--- config.mk ---
export PLATFORM = asap7
export DESIGN_NAME = ram_arbiter
export DESIGN_NICKNAME = d
export VERILOG_FILES = /design/src/rtl/ram_arb_pkg.sv /design/src/rtl/ram_arbiter_refresh_timer.sv /design/src/rtl/ram_arbiter.sv
export SDC_FILE = /design/constraint.sdc
export NUM_CORES = 1
export LEC_CHECK = 0
export ABC_AREA = 1
export BUFFER_PORTS_ARGS = -buffer_cell BUFx2_ASAP7_75t_R
export CAP_MARGIN = 5
export CORE_ASPECT_RATIO = 0.5
export CORE_MARGIN = 1
export CORE_UTILIZATION = 52
export CORNER = TC
export CTS_CLUSTER_DIAMETER = 10
export DETAILED_ROUTE_END_ITERATION = 7
export PLACE_DENSITY = 0.83
export SLEW_MARGIN = 20
export SYNTH_ARGS = -nofsm -noshare
export SYNTH_HDL_FRONTEND = slang
export SYNTH_SLANG_ARGS = --single-unit
--- constraint.sdc ---
# times in ps, capacitances in fF
create_clock -name clock -period 1804 [get_ports clock]
set_input_delay 360.8 -clock clock [delete_from_list [all_inputs] [get_ports clock]]
set_output_delay 360.8 -clock clock [all_outputs]
set_load 3 [all_outputs]
--- src/rtl/ram_arb_pkg.sv ---
// Shared types and widths for the RAM arbiter and its refresh timer.
package ram_arb_pkg;

   localparam int ADDR_W = 64;
   localparam int DATA_W = 64;

   typedef enum logic [1:0] {
      IDLE,
      BUSY,
      REFRESH,
      ACK
   } state_e;

   typedef logic port_idx_t;

endpackage

--- src/rtl/ram_arbiter_refresh_timer.sv ---
// Free-running refresh interval counter with pending and overrun tracking.
module refresh_timer
   import ram_arb_pkg::*;
#(
   parameter int unsigned REFRESH_INTERVAL = 7800
) (
   input  logic clk_i,
   input  logic rst_i,
   input  logic refresh_taken_i,
   output logic pending_o,
   output logic overrun_o
);

   localparam int unsigned CW = $clog2(REFRESH_INTERVAL);
   localparam logic [CW-1:0] RELOAD = CW'(REFRESH_INTERVAL - 1);

   logic [CW-1:0] cnt_q, cnt_d;
   logic          pend_q, pend_d;
   logic          ovr_q, ovr_d;
   logic          expire;

   always_comb begin
      expire = (cnt_q == '0);
      cnt_d  = expire ? RELOAD : cnt_q - 1'b1;
      pend_d = (pend_q & ~refresh_taken_i) | expire;
      ovr_d  = ovr_q | (expire & pend_q & ~refresh_taken_i);
   end

   always_ff @(posedge clk_i or posedge rst_i) begin
      if (rst_i) begin
         cnt_q  <= RELOAD;
         pend_q <= 1'b0;
         ovr_q  <= 1'b0;
      end else begin
         cnt_q  <= cnt_d;
         pend_q <= pend_d;
         ovr_q  <= ovr_d;
      end
   end

   // Expiry counts as pending at once so a same-cycle request loses.
   assign pending_o = pend_q | expire;
   assign overrun_o = ovr_q;

endmodule

--- src/rtl/ram_arbiter.sv ---
// Round-robin arbiter sharing one RAM controller between two requesters
// and a periodic refresh, with a per-operation timeout.
module ram_arbiter
   import ram_arb_pkg::*;
#(
   parameter int unsigned REFRESH_INTERVAL = 7800,
   parameter int unsigned TIMEOUT          = 255
) (
   input  logic              clock,
   input  logic              resetin,
   input  logic              rq0_req,
   input  logic              rq0_write,
   input  logic [ADDR_W-1:0] rq0_addr,
   input  logic [DATA_W-1:0] rq0_wdata,
   output logic              rq0_ack,
   output logic              rq0_err,
   output logic [DATA_W-1:0] rq0_rdata,
   input  logic              rq1_req,
   input  logic              rq1_write,
   input  logic [ADDR_W-1:0] rq1_addr,
   input  logic [DATA_W-1:0] rq1_wdata,
   output logic              rq1_ack,
   output logic              rq1_err,
   output logic [DATA_W-1:0] rq1_rdata,
   output logic [ADDR_W-1:0] mem_address,
   output logic [DATA_W-1:0] mem_wdata,
   output logic              mem_read,
   output logic              mem_write,
   output logic              mem_refresh,
   input  logic [DATA_W-1:0] mem_rdata,
   input  logic              mem_done_n,
   output logic              refresh_overrun,
   output logic              refresh_err
);

   localparam int unsigned TW =
      (TIMEOUT > 1) ? $clog2(TIMEOUT) : 1;
   localparam logic [TW-1:0] TMO_LAST = TW'(TIMEOUT - 1);

   state_e            state_q, state_d;
   port_idx_t         last_q, last_d;
   port_idx_t         gnt_q, gnt_d;
   port_idx_t         pick;
   logic [TW-1:0]     tmo_q, tmo_d;
   logic [ADDR_W-1:0] addr_q, addr_d;
   logic [DATA_W-1:0] wdata_q, wdata_d;
   logic [DATA_W-1:0] rdata0_q, rdata0_d;
   logic [DATA_W-1:0] rdata1_q, rdata1_d;
   logic [1:0]        ack_q, ack_d;
   logic              rd_q, rd_d;
   logic              wr_q, wr_d;
   logic              rf_q, rf_d;
   logic              err_q, err_d;
   logic              rferr_q, rferr_d;
   logic              pick_wr;
   logic              tmo_hit;
   logic              rf_pend;
   logic              taken;

   refresh_timer #(
      .REFRESH_INTERVAL (REFRESH_INTERVAL)
   ) u_timer (
      .clk_i           (clock),
      .rst_i           (resetin),
      .refresh_taken_i (taken),
      .pending_o       (rf_pend),
      .overrun_o       (refresh_overrun)
   );

   always_comb begin
      state_d  = state_q;
      last_d   = last_q;
      gnt_d    = gnt_q;
      tmo_d    = tmo_q + 1'b1;
      addr_d   = addr_q;
      wdata_d  = wdata_q;
      rdata0_d = rdata0_q;
      rdata1_d = rdata1_q;
      ack_d    = '0;
      err_d    = 1'b0;
      rd_d     = 1'b0;
      wr_d     = 1'b0;
      rf_d     = 1'b0;
      rferr_d  = rferr_q;
      taken    = 1'b0;
      pick     = (rq0_req & rq1_req) ? ~last_q : rq1_req;
      pick_wr  = pick ? rq1_write : rq0_write;
      tmo_hit  = (tmo_q == TMO_LAST);
      unique case (state_q)
         IDLE: begin
            if (mem_done_n) begin
               if (rf_pend) begin
                  state_d = REFRESH;
                  rf_d    = 1'b1;
                  tmo_d   = '0;
               end else if (rq0_req | rq1_req) begin
                  state_d = BUSY;
                  gnt_d   = pick;
                  last_d  = pick;
                  tmo_d   = '0;
                  addr_d  = pick ? rq1_addr : rq0_addr;
                  wdata_d = pick ? rq1_wdata : rq0_wdata;
                  wr_d    = pick_wr;
                  rd_d    = ~pick_wr;
               end
            end
         end
         BUSY: begin
            rd_d = rd_q;
            wr_d = wr_q;
            // A done in the timeout cycle still counts as success.
            if (!mem_done_n || tmo_hit) begin
               state_d      = ACK;
               rd_d         = 1'b0;
               wr_d         = 1'b0;
               ack_d[gnt_q] = 1'b1;
               err_d        = mem_done_n;
               if (!mem_done_n && rd_q) begin
                  if (gnt_q) rdata1_d = mem_rdata;
                  else       rdata0_d = mem_rdata;
               end
            end
         end
         REFRESH: begin
            rf_d = 1'b1;
            if (!mem_done_n || tmo_hit) begin
               state_d = IDLE;
               rf_d    = 1'b0;
               taken   = 1'b1;
               if (mem_done_n) rferr_d = 1'b1;
            end
         end
         ACK: begin
            state_d = IDLE;
         end
         default: begin
            state_d = IDLE;
         end
      endcase
   end

   always_ff @(posedge clock or posedge resetin) begin
      if (resetin) begin
         state_q <= IDLE;
      end else begin
         state_q <= state_d;
      end
   end

   always_ff @(posedge clock or posedge resetin) begin
      if (resetin) begin
         last_q   <= 1'b1;
         gnt_q    <= 1'b0;
         tmo_q    <= '0;
         addr_q   <= '0;
         wdata_q  <= '0;
         rdata0_q <= '0;
         rdata1_q <= '0;
         ack_q    <= '0;
         err_q    <= 1'b0;
         rd_q     <= 1'b0;
         wr_q     <= 1'b0;
         rf_q     <= 1'b0;
         rferr_q  <= 1'b0;
      end else begin
         last_q   <= last_d;
         gnt_q    <= gnt_d;
         tmo_q    <= tmo_d;
         addr_q   <= addr_d;
         wdata_q  <= wdata_d;
         rdata0_q <= rdata0_d;
         rdata1_q <= rdata1_d;
         ack_q    <= ack_d;
         err_q    <= err_d;
         rd_q     <= rd_d;
         wr_q     <= wr_d;
         rf_q     <= rf_d;
         rferr_q  <= rferr_d;
      end
   end

   assign rq0_ack     = ack_q[0];
   assign rq1_ack     = ack_q[1];
   assign rq0_err     = ack_q[0] & err_q;
   assign rq1_err     = ack_q[1] & err_q;
   assign rq0_rdata   = rdata0_q;
   assign rq1_rdata   = rdata1_q;
   assign mem_address = addr_q;
   assign mem_wdata   = wdata_q;
   assign mem_read    = rd_q;
   assign mem_write   = wr_q;
   assign mem_refresh = rf_q;
   assign refresh_err = rferr_q;

endmodule

==> results of run 1 <==
==> where the power goes <==
| part | switching [mW] | total (mW) | internal (mW) |
|---|---|---|---|
| Clock | 0.0654 | 0.126 | 0.0609 |
| Sequential | 0.0239 | 0.285 | 0.262 |
| Combinational | 0.226 | 0.408 | 0.182 |
| Total | 0.315 | 0.820 | 0.505 |
==> how the worst max path moves through the flow <==
stage,depth (start not counted),startpoint,end
after floorplan,1,resetin,last_q$_DFFE_PP1P_
after global placement,8,mem_done_n,mem_wdata[4]$_DFFE_PP0P_
after detailed placement,8,mem_done_n,mem_wdata[1]$_DFFE_PP0P_
after CTS,8,mem_done_n,mem_wdata[3]$_DFFE_PP0P_
after global routing,8,mem_done_n,mem_wdata[3]$_DFFE_PP0P_
final,8,mem_done_n,mem_wdata[3]$_DFFE_PP0P_
==> worst max-delay path, delay by kind of cell <==
kind | cells | cell delay (ps)
buf+inv | 5 | 256
simple gates | 2 | 110
compound gates | 1 | 50
==> routing by layer <==
metal  vias up  routed length, um
M1        6140                  -
M2        8826               1680
M3        1471               2750
M4         622                589
M5           2                695
M6           2                  0
M7           -                  0
==> layout by cell type, fill, tap and decap left out, types with 2 or more instances in the layout <==
master	n
BUFx8	7
INVx3	3
XNOR2x2	7
DFFASRHQNx1	290
BUFx16f	12
AOI21x1	6
BUFx3	10
OAI21x1	8
TIEHIx1	290
BUFx2	592
NOR2x1	24
INVx1	282
NAND2x2	2
AND3x1	134
NAND2x1	14
AO21x1	395
OA21x2	2
XOR2x2	6
AND2x2	262
OR3x1	3
INVx4	4
==> flip-flops by register name, indices dropped and copies added (netlist names), 2 cells and up <==
register,flops
ack_q,2
u_timer.cnt_q,13
state_q,2
mem_address,64
rq0_rdata,64
mem_wdata,64
tmo_q,8
rq1_rdata,64
==> kinds of logic (layout without fill, tap and decap cells) <==
| group | count (synthesis) | after routing | share of synthesized area, % |
|---|---|---|---|
| AND/OR/NAND/NOR | 444 | 444 | 18.8 |
| buffers and inverters | 383 | 914 | 10.0 |
| flip-flops | 290 | 290 | 52.7 |
| other | 1 | 290 | 0.0210 |
| XOR/XNOR | 13 | 13 | 1.00 |
| AO/OA/AOI/OAI | 412 | 412 | 17.5 |
==> area by class of cell <==
type | instances | area [um2]
Fill cell | 2188 | 131
Sequential cell | 290 | 110
Multi-Input combinational cell | 869 | 77.7
Timing Repair Buffer | 603 | 44.3
Tie cell | 290 | 12.7
Inverter | 286 | 12.6
Clock buffer | 20 | 5.15
Tap cell | 131 | 3.82
Clock inverter | 5 | 0.437
==> stage by stage <==
step,hold WS [ps],cells,power (mW),setup slack [ps]
CTS,56.2,2494,0.822,1059
finish,56.8,2494,0.820,1029
detailed placement,55.8,2469,0.698,974
floorplan,53.7,1832,0.587,326
global route,57.8,2494,0.845,1022
global placement,56.9,2469,0.693,977
==> summary.txt, run 1 <==
Global routing
  – Grt ovf: 0
  – All-Layer GR Usage: 13.5%
  – First-pass GRT wire length: 8.51 mm
  – M3 usage: 28.5%
  – M4 usage: 3.11%
  – Largest net degree at the start of global routing: 157
  – Grt peak-use layer: M3
  – GRT M2 Usage: 27.2%
  – Vias in the first global route: 15900

Worst hold path
  – Hold Crit Depth: 1
  – Hold Path End: u_timer.overrun_o$_DFF_PP0_
  – Worst hold path class: reg2reg
  – Hold path start: u_timer.overrun_o$_DFF_PP0_

Drt
  – Total Wirelength: 5.71 mm
  – DR vias: 17100
  – Drc violations: 0
  – Router iterations before antenna repair: 4
  – DR iter-0 viols: 509
  – Routed vias/inst: 6.84
  – DRT antenna net count: 0
  – Wire per inst: 2.29 um

Setup path
  – Max incr delay on CP: 113 ps
  – RR Endpoint: mem_wdata[1]$_DFFE_PP0P_
  – Critical path's most frequent cell: INVx1
  – Critical path peak fanout: 68
  – Reg2reg path depth: 8
  – Launching point of the worst reg2reg path: u_timer.cnt_q[0]$_DFF_PP1_
  – Critical path launch point type: input pin
  – R2R Setup Slk: 1210 ps
  – CP Class: in2reg
  – CP cell instances: BUFx2 -> INVx1 -> OR3x1 -> INVx1 -> NAND2x2 -> INVx3 -> BUFx3 -> AO21x1
  – Arr. time, crit path: 847 ps
  – CP Data Required Time: 1876 ps
  – CP Capture Type: flop
  – Critical-path top delay cell: INVx3

Synthesis
  – Synth area leaders: DFFASRHQNx1 53%, AO21x1 17%, AND2x2 11%, INVx1 6.0%, AND3x1 5.6%
  – Mapped Avg Cell Area: 0.135 um2
  – Cell taking the most area after synthesis: DFFASRHQNx1
  – Seq/Total Area, Yosys: 52.7%
  – Synth Flop Type: DFFASRHQNx1
  – Register bit total from synthesis: 290
  – Most frequent cell after synthesis: AO21x1
  – Yosys top cell area share: 52.7%
  – Syn. warnings: 1
  – Synth unique cells: 26
  – Gate Count Post-Synth: 1543
  – Fraction of registers with async set/reset: 100%
  – Synth cell count leaders: 395 x AO21x1, 290 x DFFASRHQNx1, 285 x INVx1
  – Area of the mapped netlist: 209 um2

Clock tree
  – CTS sink cnt: 290
  – Clk root buf: BUFx8
  – CTS tree: built
  – Htree depth: 1
  – Resized cells post-CTS: 0
  – Clk slew on worst S/H paths: 18 ps
  – Cts bufs inserted: 15
  – Post-CTS Hold Fix Bufs: 0
  – Clock Tree Buf Depth: 3
  – Postcts setup bufs: 0
  – Later-pin clock latency in the skew report: 83 ps

Die
  – Top-Level Pins: 592
  – Core Area: 397 um2
  – Die X: 30.3 um
  – Starting Density: 52.5%
  – Die area: 490 um2
  – Die height: 16.2 um
  – Std-Cell Rows: 52

Cells and area
  – Layout Area Growth over Synthesis: 27.9%
  – Finished Core Util: 67.1%
  – Share of cells above drive strength 1: 38.6%
  – ANT cells: 0
  – Design area: 267 um2
  – Total Nets Final: 2682

Placement
  – Port Buffers: 591
  – Post-DP Area: 261 um2
  – Post-detail-place hpwl: 4.32 mm
  – GP Congestion: 0.619

STA
  – Final Max Tran Viols: 58
  – Final Hold Viols: 0
  – Final period utilization: 43.0%
  – Worst slew pin tran: 374 ps
  – Fin crit period: 775 ps
  – Unrepaired setup endpoints after global routing: false
  – Final setup fails: 0
  – Fmax: 1290 MHz
  – Setup TNS: 0 ps
  – Max Clock Skew: 8.68 ps
  – Slew HR: -17.0%

Status
  – Violated checks: slew limit
  – Status: finished with violations

Pwr
  – LEAKAGE: 194 nW
  – Maximum VDD drop: 933 uV
  – Pwr dens: 3070 mW/mm2

Run
  – Max cap viols: 0
No activity file was read; power rests on OpenSTA's default activity.
==> run 2: changes to the inputs <==
clock period = 740 ps   (was 1804 ps; I/O delays follow)
==> run 2 against run 1 <==
The run now ends clean. Critical path depth is 1 lower. Register-to-register slack lost 890 ps. Sequential share of layout area is 0.17 points lower. Worst setup slack worse by 710 ps. Via count fell by 0.22%. Combinational power is 150% higher. Routed wire length shrank 0.51%. Design area increased by 0.42%. Clock skew down 1.6 ps. Power increased by 150%. Clock power increased by 150%. Critical path type unchanged. Critical endpoint is now mem_write$_DFFE_PP0P_. Largest cell class unchanged.
==> summary.txt, run 2 (same netlist as run 1, synthesis figures left out) <==
Cells and area
  – Share of cells above drive strength 1: 38.7% (about the same)
  – Layout Area Growth over Synthesis: 28.4%
  – ANT cells: 0 (unchanged)
  – Most common cell after layout, fill and taps aside: BUFx2
  – Filler instances: 2159 (-1.3%)
  – Commonest cells after routing, fill and taps aside: 593 x BUFx2, 395 x AO21x1, 290 x DFFASRHQNx1, 290 x TIEHIx1, 282 x INVx1
  – Total Nets Final: 2684 (+0.075%)
  – Fin cells: 2495 (+0.040%)

Global routing
  – Largest net degree at the start of global routing: 131 (-17%)
  – Grt ovf: 0 (unchanged)
  – Vias in the first global route: 15900 (+0.019%)
  – All-Layer GR Usage: 13.5% (-0.038 points)
  – First-pass GRT wire length: 8.48 mm (-0.36%)

Clock tree
  – Clk slew on worst S/H paths: 17 ps (-2 ps)
  – Resized cells post-CTS: 0 (unchanged)
  – CTS sink cnt: 290 (unchanged)
  – Cts bufs inserted: 15 (unchanged)
  – Htree depth: 1 (unchanged)
  – Clock Tree Buf Depth: 3 (unchanged)
  – Postcts setup bufs: 0 (unchanged)
  – Post-CTS Hold Fix Bufs: 0 (unchanged)
  – CTS tree: built
  – Later-pin clock latency in the skew report: 83 ps (about the same)
  – Clk root buf: BUFx8

STA
  – Max Clock Skew: 7.04 ps (-1.63 ps)
  – Unrepaired setup endpoints after global routing: false
  – Fin crit period: 419 ps
  – Final Max Tran Viols: 0 (-100%)
  – Final setup fails: 0 (unchanged)
  – Setup TNS: 0 ps (unchanged)
  – Final Hold Viols: 0 (unchanged)
  – Slew HR: 1.52% (+19 points)
  – Final period utilization: 56.6%
  – Worst slew pin tran: 315 ps (-59.3 ps)
  – Fmax: 2390 MHz

Pwr
  – Pwr dens: 7510 mW/mm2 (+140%)
  – Maximum VDD drop: 2470 uV (+160%)
  – LEAKAGE: 196 nW (+1.1%)
  – Power Total: 2.01 mW (+150%)

Die
  – Starting Density: 52.5% (unchanged)
  – Die X: 30.3 um (unchanged)
  – Die area: 490 um2 (unchanged)
  – Std-Cell Rows: 52 (unchanged)
  – Top-Level Pins: 592 (unchanged)
  – Core Area: 397 um2 (unchanged)
  – Die height: 16.2 um (unchanged)

Drt
  – Total Wirelength: 5.68 mm (-0.51%)
  – Wire per inst: 2.28 um (-0.55%)
  – DRT antenna net count: 0 (unchanged)
  – DR iter-0 viols: 313 (-39%)
  – Routed vias/inst: 6.82 (-0.26%)
  – DR vias: 17000 (-0.22%)
  – Drc violations: 0 (unchanged)
  – Router iterations before antenna repair: 4 (unchanged)

Setup path
  – Arr. time, crit path: 480 ps (-367 ps)
  – CP Class: in2reg
  – Critical path peak fanout: 81 (+19%)
  – CP cell instances: BUFx2 -> INVx1 -> OA21x2 -> INVx3 -> BUFx3 -> AO21x1 -> AO21x1
  – Critical path's most frequent cell: AO21x1
  – Max incr delay on CP: 92 ps (-21 ps)
  – Critical path launch point type: input pin
  – Critical-path top delay cell: BUFx3
  – CP Capture Type: flop
  – CP Data Required Time: 801 ps (-1075 ps)

Placement
  – Port Buffers: 591 (unchanged)
  – Placed cell count: 2469 (unchanged)
  – GP Congestion: 0.615 (-0.73%)
  – Post-detail-place hpwl: 4.21 mm (-2.4%)

Status
  – Status: complete, no violations

Worst hold path
  – Worst hold path class: reg2reg

Run
  – Max cap viols: 0 (unchanged)
run 2: changes by cell type in the layout (fill, tap and decap cells not counted):
cell,before,now
BUFx6f,1,5
INVx4,4,0
BUFx10,1,4
BUFx3,10,7
BUFx8,7,5
BUFx16f,12,13
BUFx2,592,593
BUFx24,0,1
INVx5,1,0
INVx8,0,1
run 2: final cells by class:
class	count	area (um2)	area share, %
tap	131	3.82	1.43
clock buffer	23	5.69	2.12
clock inverter	1	0.0729	0.0272
timing repair buffer	605	45.2	16.9
multi-input combinational	869	77.7	29.0
sequential	290	110	41.0
inverter	286	12.7	4.74
tie	290	12.7	4.74
run 2: worst max-delay path: cells and delay by family:
kind | cells | cell delay [ps]
compound gates | 3 | 91
buf+inv | 4 | 182
run 2: power breakdown:
part	switching, mW	total, mW	leakage, nW	internal, mW
combinational	0.552	1.00	142	0.450
sequential	0.0565	0.694	46.0	0.638
clock	0.153	0.314	8.77	0.161
total	0.762	2.01	196	1.25
run 2: metal layers:
metal / global-route usage [%] / routed length (um) / vias to the layer above
M5: 8.28 / 689 / 2
M4: 3.25 / 568 / 623
M2: 26.4 / 1620 / 8766
M1: - / - / 6143
M3: 28.6 / 2800 / 1491
M7: 0 / 0 / -
M6: 0 / 0 / 0
run 2: through the flow:
stage / utilization, % / area (um2) / hold slack (ps) / worst slack, ps
after detailed placement: 65.8 / 261 / 57.1 / 278
after CTS: 67.2 / 267 / 56.4 / 331
after global routing: 67.4 / 268 / 59.6 / 320
final: 67.4 / 268 / 57.3 / 321
after floorplan: - / 221 / 53.7 / 31.4
after global placement: 65.8 / 261 / 56.0 / 280
run 2: path summary, 6_finish.rpt:
path	startpoint	end	slack, ps	depth (start not counted)
max	rq0_req	mem_write$_DFFE_PP0P_	321	7
min	u_timer.overrun_o$_DFF_PP0_	u_timer.overrun_o$_DFF_PP0_	57	1
max reg2reg	state_q[1]$_DFFE_PP0P_	rq1_rdata[61]$_DFFE_PP0P_	324	6
min reg2reg	u_timer.overrun_o$_DFF_PP0_	u_timer.overrun_o$_DFF_PP0_	57	1
max in group asynchronous	resetin	u_timer.cnt_q[4]$_DFF_PP1_	515	3
min in group asynchronous	resetin	mem_address[61]$_DFFE_PP0P_	70	2
==> run 3: changes to the inputs <==
ABC_AREA = 0   (was 1)
PLACE_DENSITY = 0.82   (was 0.83)
clock period = 420 ps   (was 740 ps; I/O delays follow)
==> run 3 against run 2 <==
Critical path type is now reg2reg. Sequential power up 120%. Critical endpoint is now rq0_rdata[34]$_DFFE_PP0P_. Flip-flop and latch count unchanged. Count of clock-buffer cells in the layout unchanged. Cell count down 0.44%. Non-clock buffer count up 8. Die area up 4.5%. Design area up 2.9%. First-iteration DRC count up 100%. Register-to-register slack worse by 260 ps.
==> summary.txt, run 3 <==
Clock tree
  – Clk slew on worst S/H paths: 18 ps (about the same)
  – Post-CTS Hold Fix Bufs: 0 (unchanged)
  – Later-pin clock latency in the skew report: 87 ps (+4 ps)
  – Resized cells post-CTS: 0 (unchanged)
  – Clk root buf: BUFx8
  – Htree depth: 1 (unchanged)
  – CTS sink cnt: 290 (unchanged)
  – Clock Tree Buf Depth: 3 (unchanged)
  – Postcts setup bufs: 0 (unchanged)
  – CTS tree: built
  – Cts bufs inserted: 16 (+1)

Drt
  – Router iterations before antenna repair: 6 (+2)
  – Wire per inst: 2.29 um (+0.44%)
  – Drc violations: 0 (unchanged)
  – Total Wirelength: 5.68 mm (unchanged)
  – DRT antenna net count: 0 (unchanged)
  – DR iter-0 viols: 640 (+100%)
  – M2 wire length: 1.69 mm (+4.3%)
  – M4 wire len: 578 um (+1.8%)
  – Routed vias/inst: 7.11 (+4.1%)
  – DR vias: 17700 (+3.7%)
  – M3 WL: 2.80 mm (about the same)

Die
  – Std-Cell Rows: 53 (+1.9%)
  – Die X: 31.0 um (+2.3%)
  – Starting Density: 52.9% (+0.37 points)
  – Die height: 16.5 um (+2.2%)
  – Die area: 512 um2 (+4.5%)
  – Core Area: 414 um2 (+4.3%)
  – Top-Level Pins: 592 (unchanged)

Cells and area
  – Design area: 276 um2 (+2.9%)
  – Most common cell after layout, fill and taps aside: BUFx2
  – Finished Core Util: 66.6% (-0.86 points)
  – Layout Area Growth over Synthesis: 25.9%
  – Share of cells above drive strength 1: 45.1% (+6.5 points)
  – Total Nets Final: 2670 (-0.52%)
  – ANT cells: 0 (unchanged)
  – Commonest cells after routing, fill and taps aside: 593 x BUFx2, 290 x DFFASRHQNx1, 290 x TIEHIx1, 272 x INVx1, 263 x AO21x1

STA
  – Fin crit period: 356 ps
  – Max Clock Skew: 9.40 ps (+2.36 ps)
  – Final Hold Viols: 0 (unchanged)
  – Unrepaired setup endpoints after global routing: false
  – Final setup fails: 0 (unchanged)
  – Final period utilization: 84.7%
  – Setup TNS: 0 ps (unchanged)
  – Worst slew pin tran: 245 ps (-70.5 ps)
  – Final Worst Setup Slack: 64.5 ps (-257 ps)
  – Fmax: 2810 MHz
  – Slew HR: 23.6% (+22 points)
  – Final Max Tran Viols: 0 (unchanged)

Pwr
  – LEAKAGE: 197 nW (about the same)
  – Maximum VDD drop: 4570 uV (+85%)
  – Power Total: 4.20 mW (+110%)
  – Pwr dens: 15200 mW/mm2 (+100%)

Synthesis
  – Synth cell count leaders: 290 x DFFASRHQNx1, 274 x INVx1, 263 x AO21x1
  – Area of the mapped netlist: 219 um2 (+5.0%)
  – Cell taking the most area after synthesis: DFFASRHQNx1
  – Yosys top cell area share: 50.2% (-2.5 points)
  – Fraction of registers with async set/reset: 100% (unchanged)
  – Synth area leaders: DFFASRHQNx1 50%, OA21x2 12%, AO21x1 11%, OA211x2 6.9%, INVx1 5.5%
  – Mapped Avg Cell Area: 0.141 um2 (+4.4%)
  – Most frequent cell after synthesis: DFFASRHQNx1
  – Register bit total from synthesis: 290 (unchanged)
  – Gate Count Post-Synth: 1552 (+0.58%)
  – Seq/Total Area, Yosys: 50.2% (-2.5 points)
  – Syn. warnings: 1 (unchanged)
  – Synth Flop Type: DFFASRHQNx1
  – Synth unique cells: 32 (+23%)

Global routing
  – Vias in the first global route: 16400 (+3.3%)
  – All-Layer GR Usage: 12.8% (-0.74 points)
  – Largest net degree at the start of global routing: 131 (unchanged)
  – First-pass GRT wire length: 8.45 mm (-0.32%)
  – Grt ovf: 0 (unchanged)

Setup path
  – CP Class: reg2reg
  – Kind of cell adding the most delay to the critical path: simple AND/OR/NAND/NOR gates
  – Critical-path top delay cell: DFFASRHQNx1
  – CP Data Required Time: 485 ps (-316 ps)
  – Critical path launch point type: flop
  – CP Capture Type: flop
  – CP cell instances: INVx1 -> OR5x1 -> BUFx10 -> NAND2x1 -> OA21x2
  – Arr. time, crit path: 421 ps (-59 ps)
  – Critical path peak fanout: 70 (-14%)
  – Max incr delay on CP: 79 ps (-12 ps)
  – Worst path bufs/invs: 2 (-2)

Placement
  – Pre-CTS WS: 86.1 ps (-192 ps)
  – Post-detail-place hpwl: 4.20 mm (-0.35%)
  – GP Congestion: 0.600 (-2.4%)
  – Post-DP Area: 269 um2 (+3.1%)
  – Port Buffers: 591 (unchanged)

Run
  – Max cap viols: 0 (unchanged)

Status
  – Status: complete, no violations

Worst hold path
  – Worst hold path class: in2async
==> run 3: layout make-up <==
cell class / instances / area, um2
Sequential cell: 290 / 110
Clock inverter: 3 / 0.277
Tie cell: 290 / 12.7
Multi-Input combinational cell: 858 / 84.7
Timing Repair Buffer: 613 / 46.1
Inverter: 274 / 12.1
Clock buffer: 23 / 5.92
Fill cell: 2261 / 139
Tap cell: 133 / 3.88
==> run 3: kinds of logic (layout without fill, tap and decap cells) <==
logic type / count (synthesis) / after routing / share of synthesized area, %
buffers and inverters: 403 / 913 / 11.1
DFF: 290 / 290 / 50.2
and+or+nand+nor: 182 / 182 / 7.64
AOI/OAI and AO/OA: 665 / 665 / 30.2
other: 1 / 290 / 0.0200
xor gates and xnor gates: 11 / 11 / 0.806
==> run 3: stage by stage <==
| step | hold WS (ps) | cells |
|---|---|---|
| global route | 16.2 | 2484 |
| global placement | 53.5 | 2458 |
| detailed placement | 55.1 | 2458 |
| finish | 11.5 | 2484 |
| CTS | 19.1 | 2484 |
| floorplan | 52.0 | 1841 |
==> run 3: metal layers <==
layer	global-route usage (%)	vias to the layer above	part of all wire, %
M1	-	6398	-
M5	6.29	2	11
M3	27.4	1481	49
M4	3.38	555	10
M7	0	-	0
M6	0	0	0
M2	25.7	9214	30
==> run 3: where the power goes <==
| group | leakage, nW | internal (mW) | switching [mW] | total [mW] |
|---|---|---|---|---|
| clock network | 9.44 | 0.298 | 0.281 | 0.578 |
| logic | 133 | 1.03 | 1.06 | 2.09 |
| registers | 54.5 | 1.35 | 0.189 | 1.54 |
==> run 3: final timing paths <==
check / start / cells past startpoint / endpoint / slack [ps]
worst max-delay path: state_q[1]$_DFFE_PP0P_ / 5 / rq0_rdata[34]$_DFFE_PP0P_ / 64
worst min-delay path: resetin / 2 / rq1_rdata[57]$_DFFE_PP0P_ / 12
worst max register to register: state_q[1]$_DFFE_PP0P_ / 5 / rq0_rdata[34]$_DFFE_PP0P_ / 64
worst min register to register: refresh_err$_DFFE_PP0P_ / 1 / refresh_err$_DFFE_PP0P_ / 56
max in group asynchronous: resetin / 3 / mem_address[13]$_DFFE_PP0P_ / 230
min in group clock: mem_rdata[52] / 2 / rq0_rdata[52]$_DFFE_PP0P_ / 22
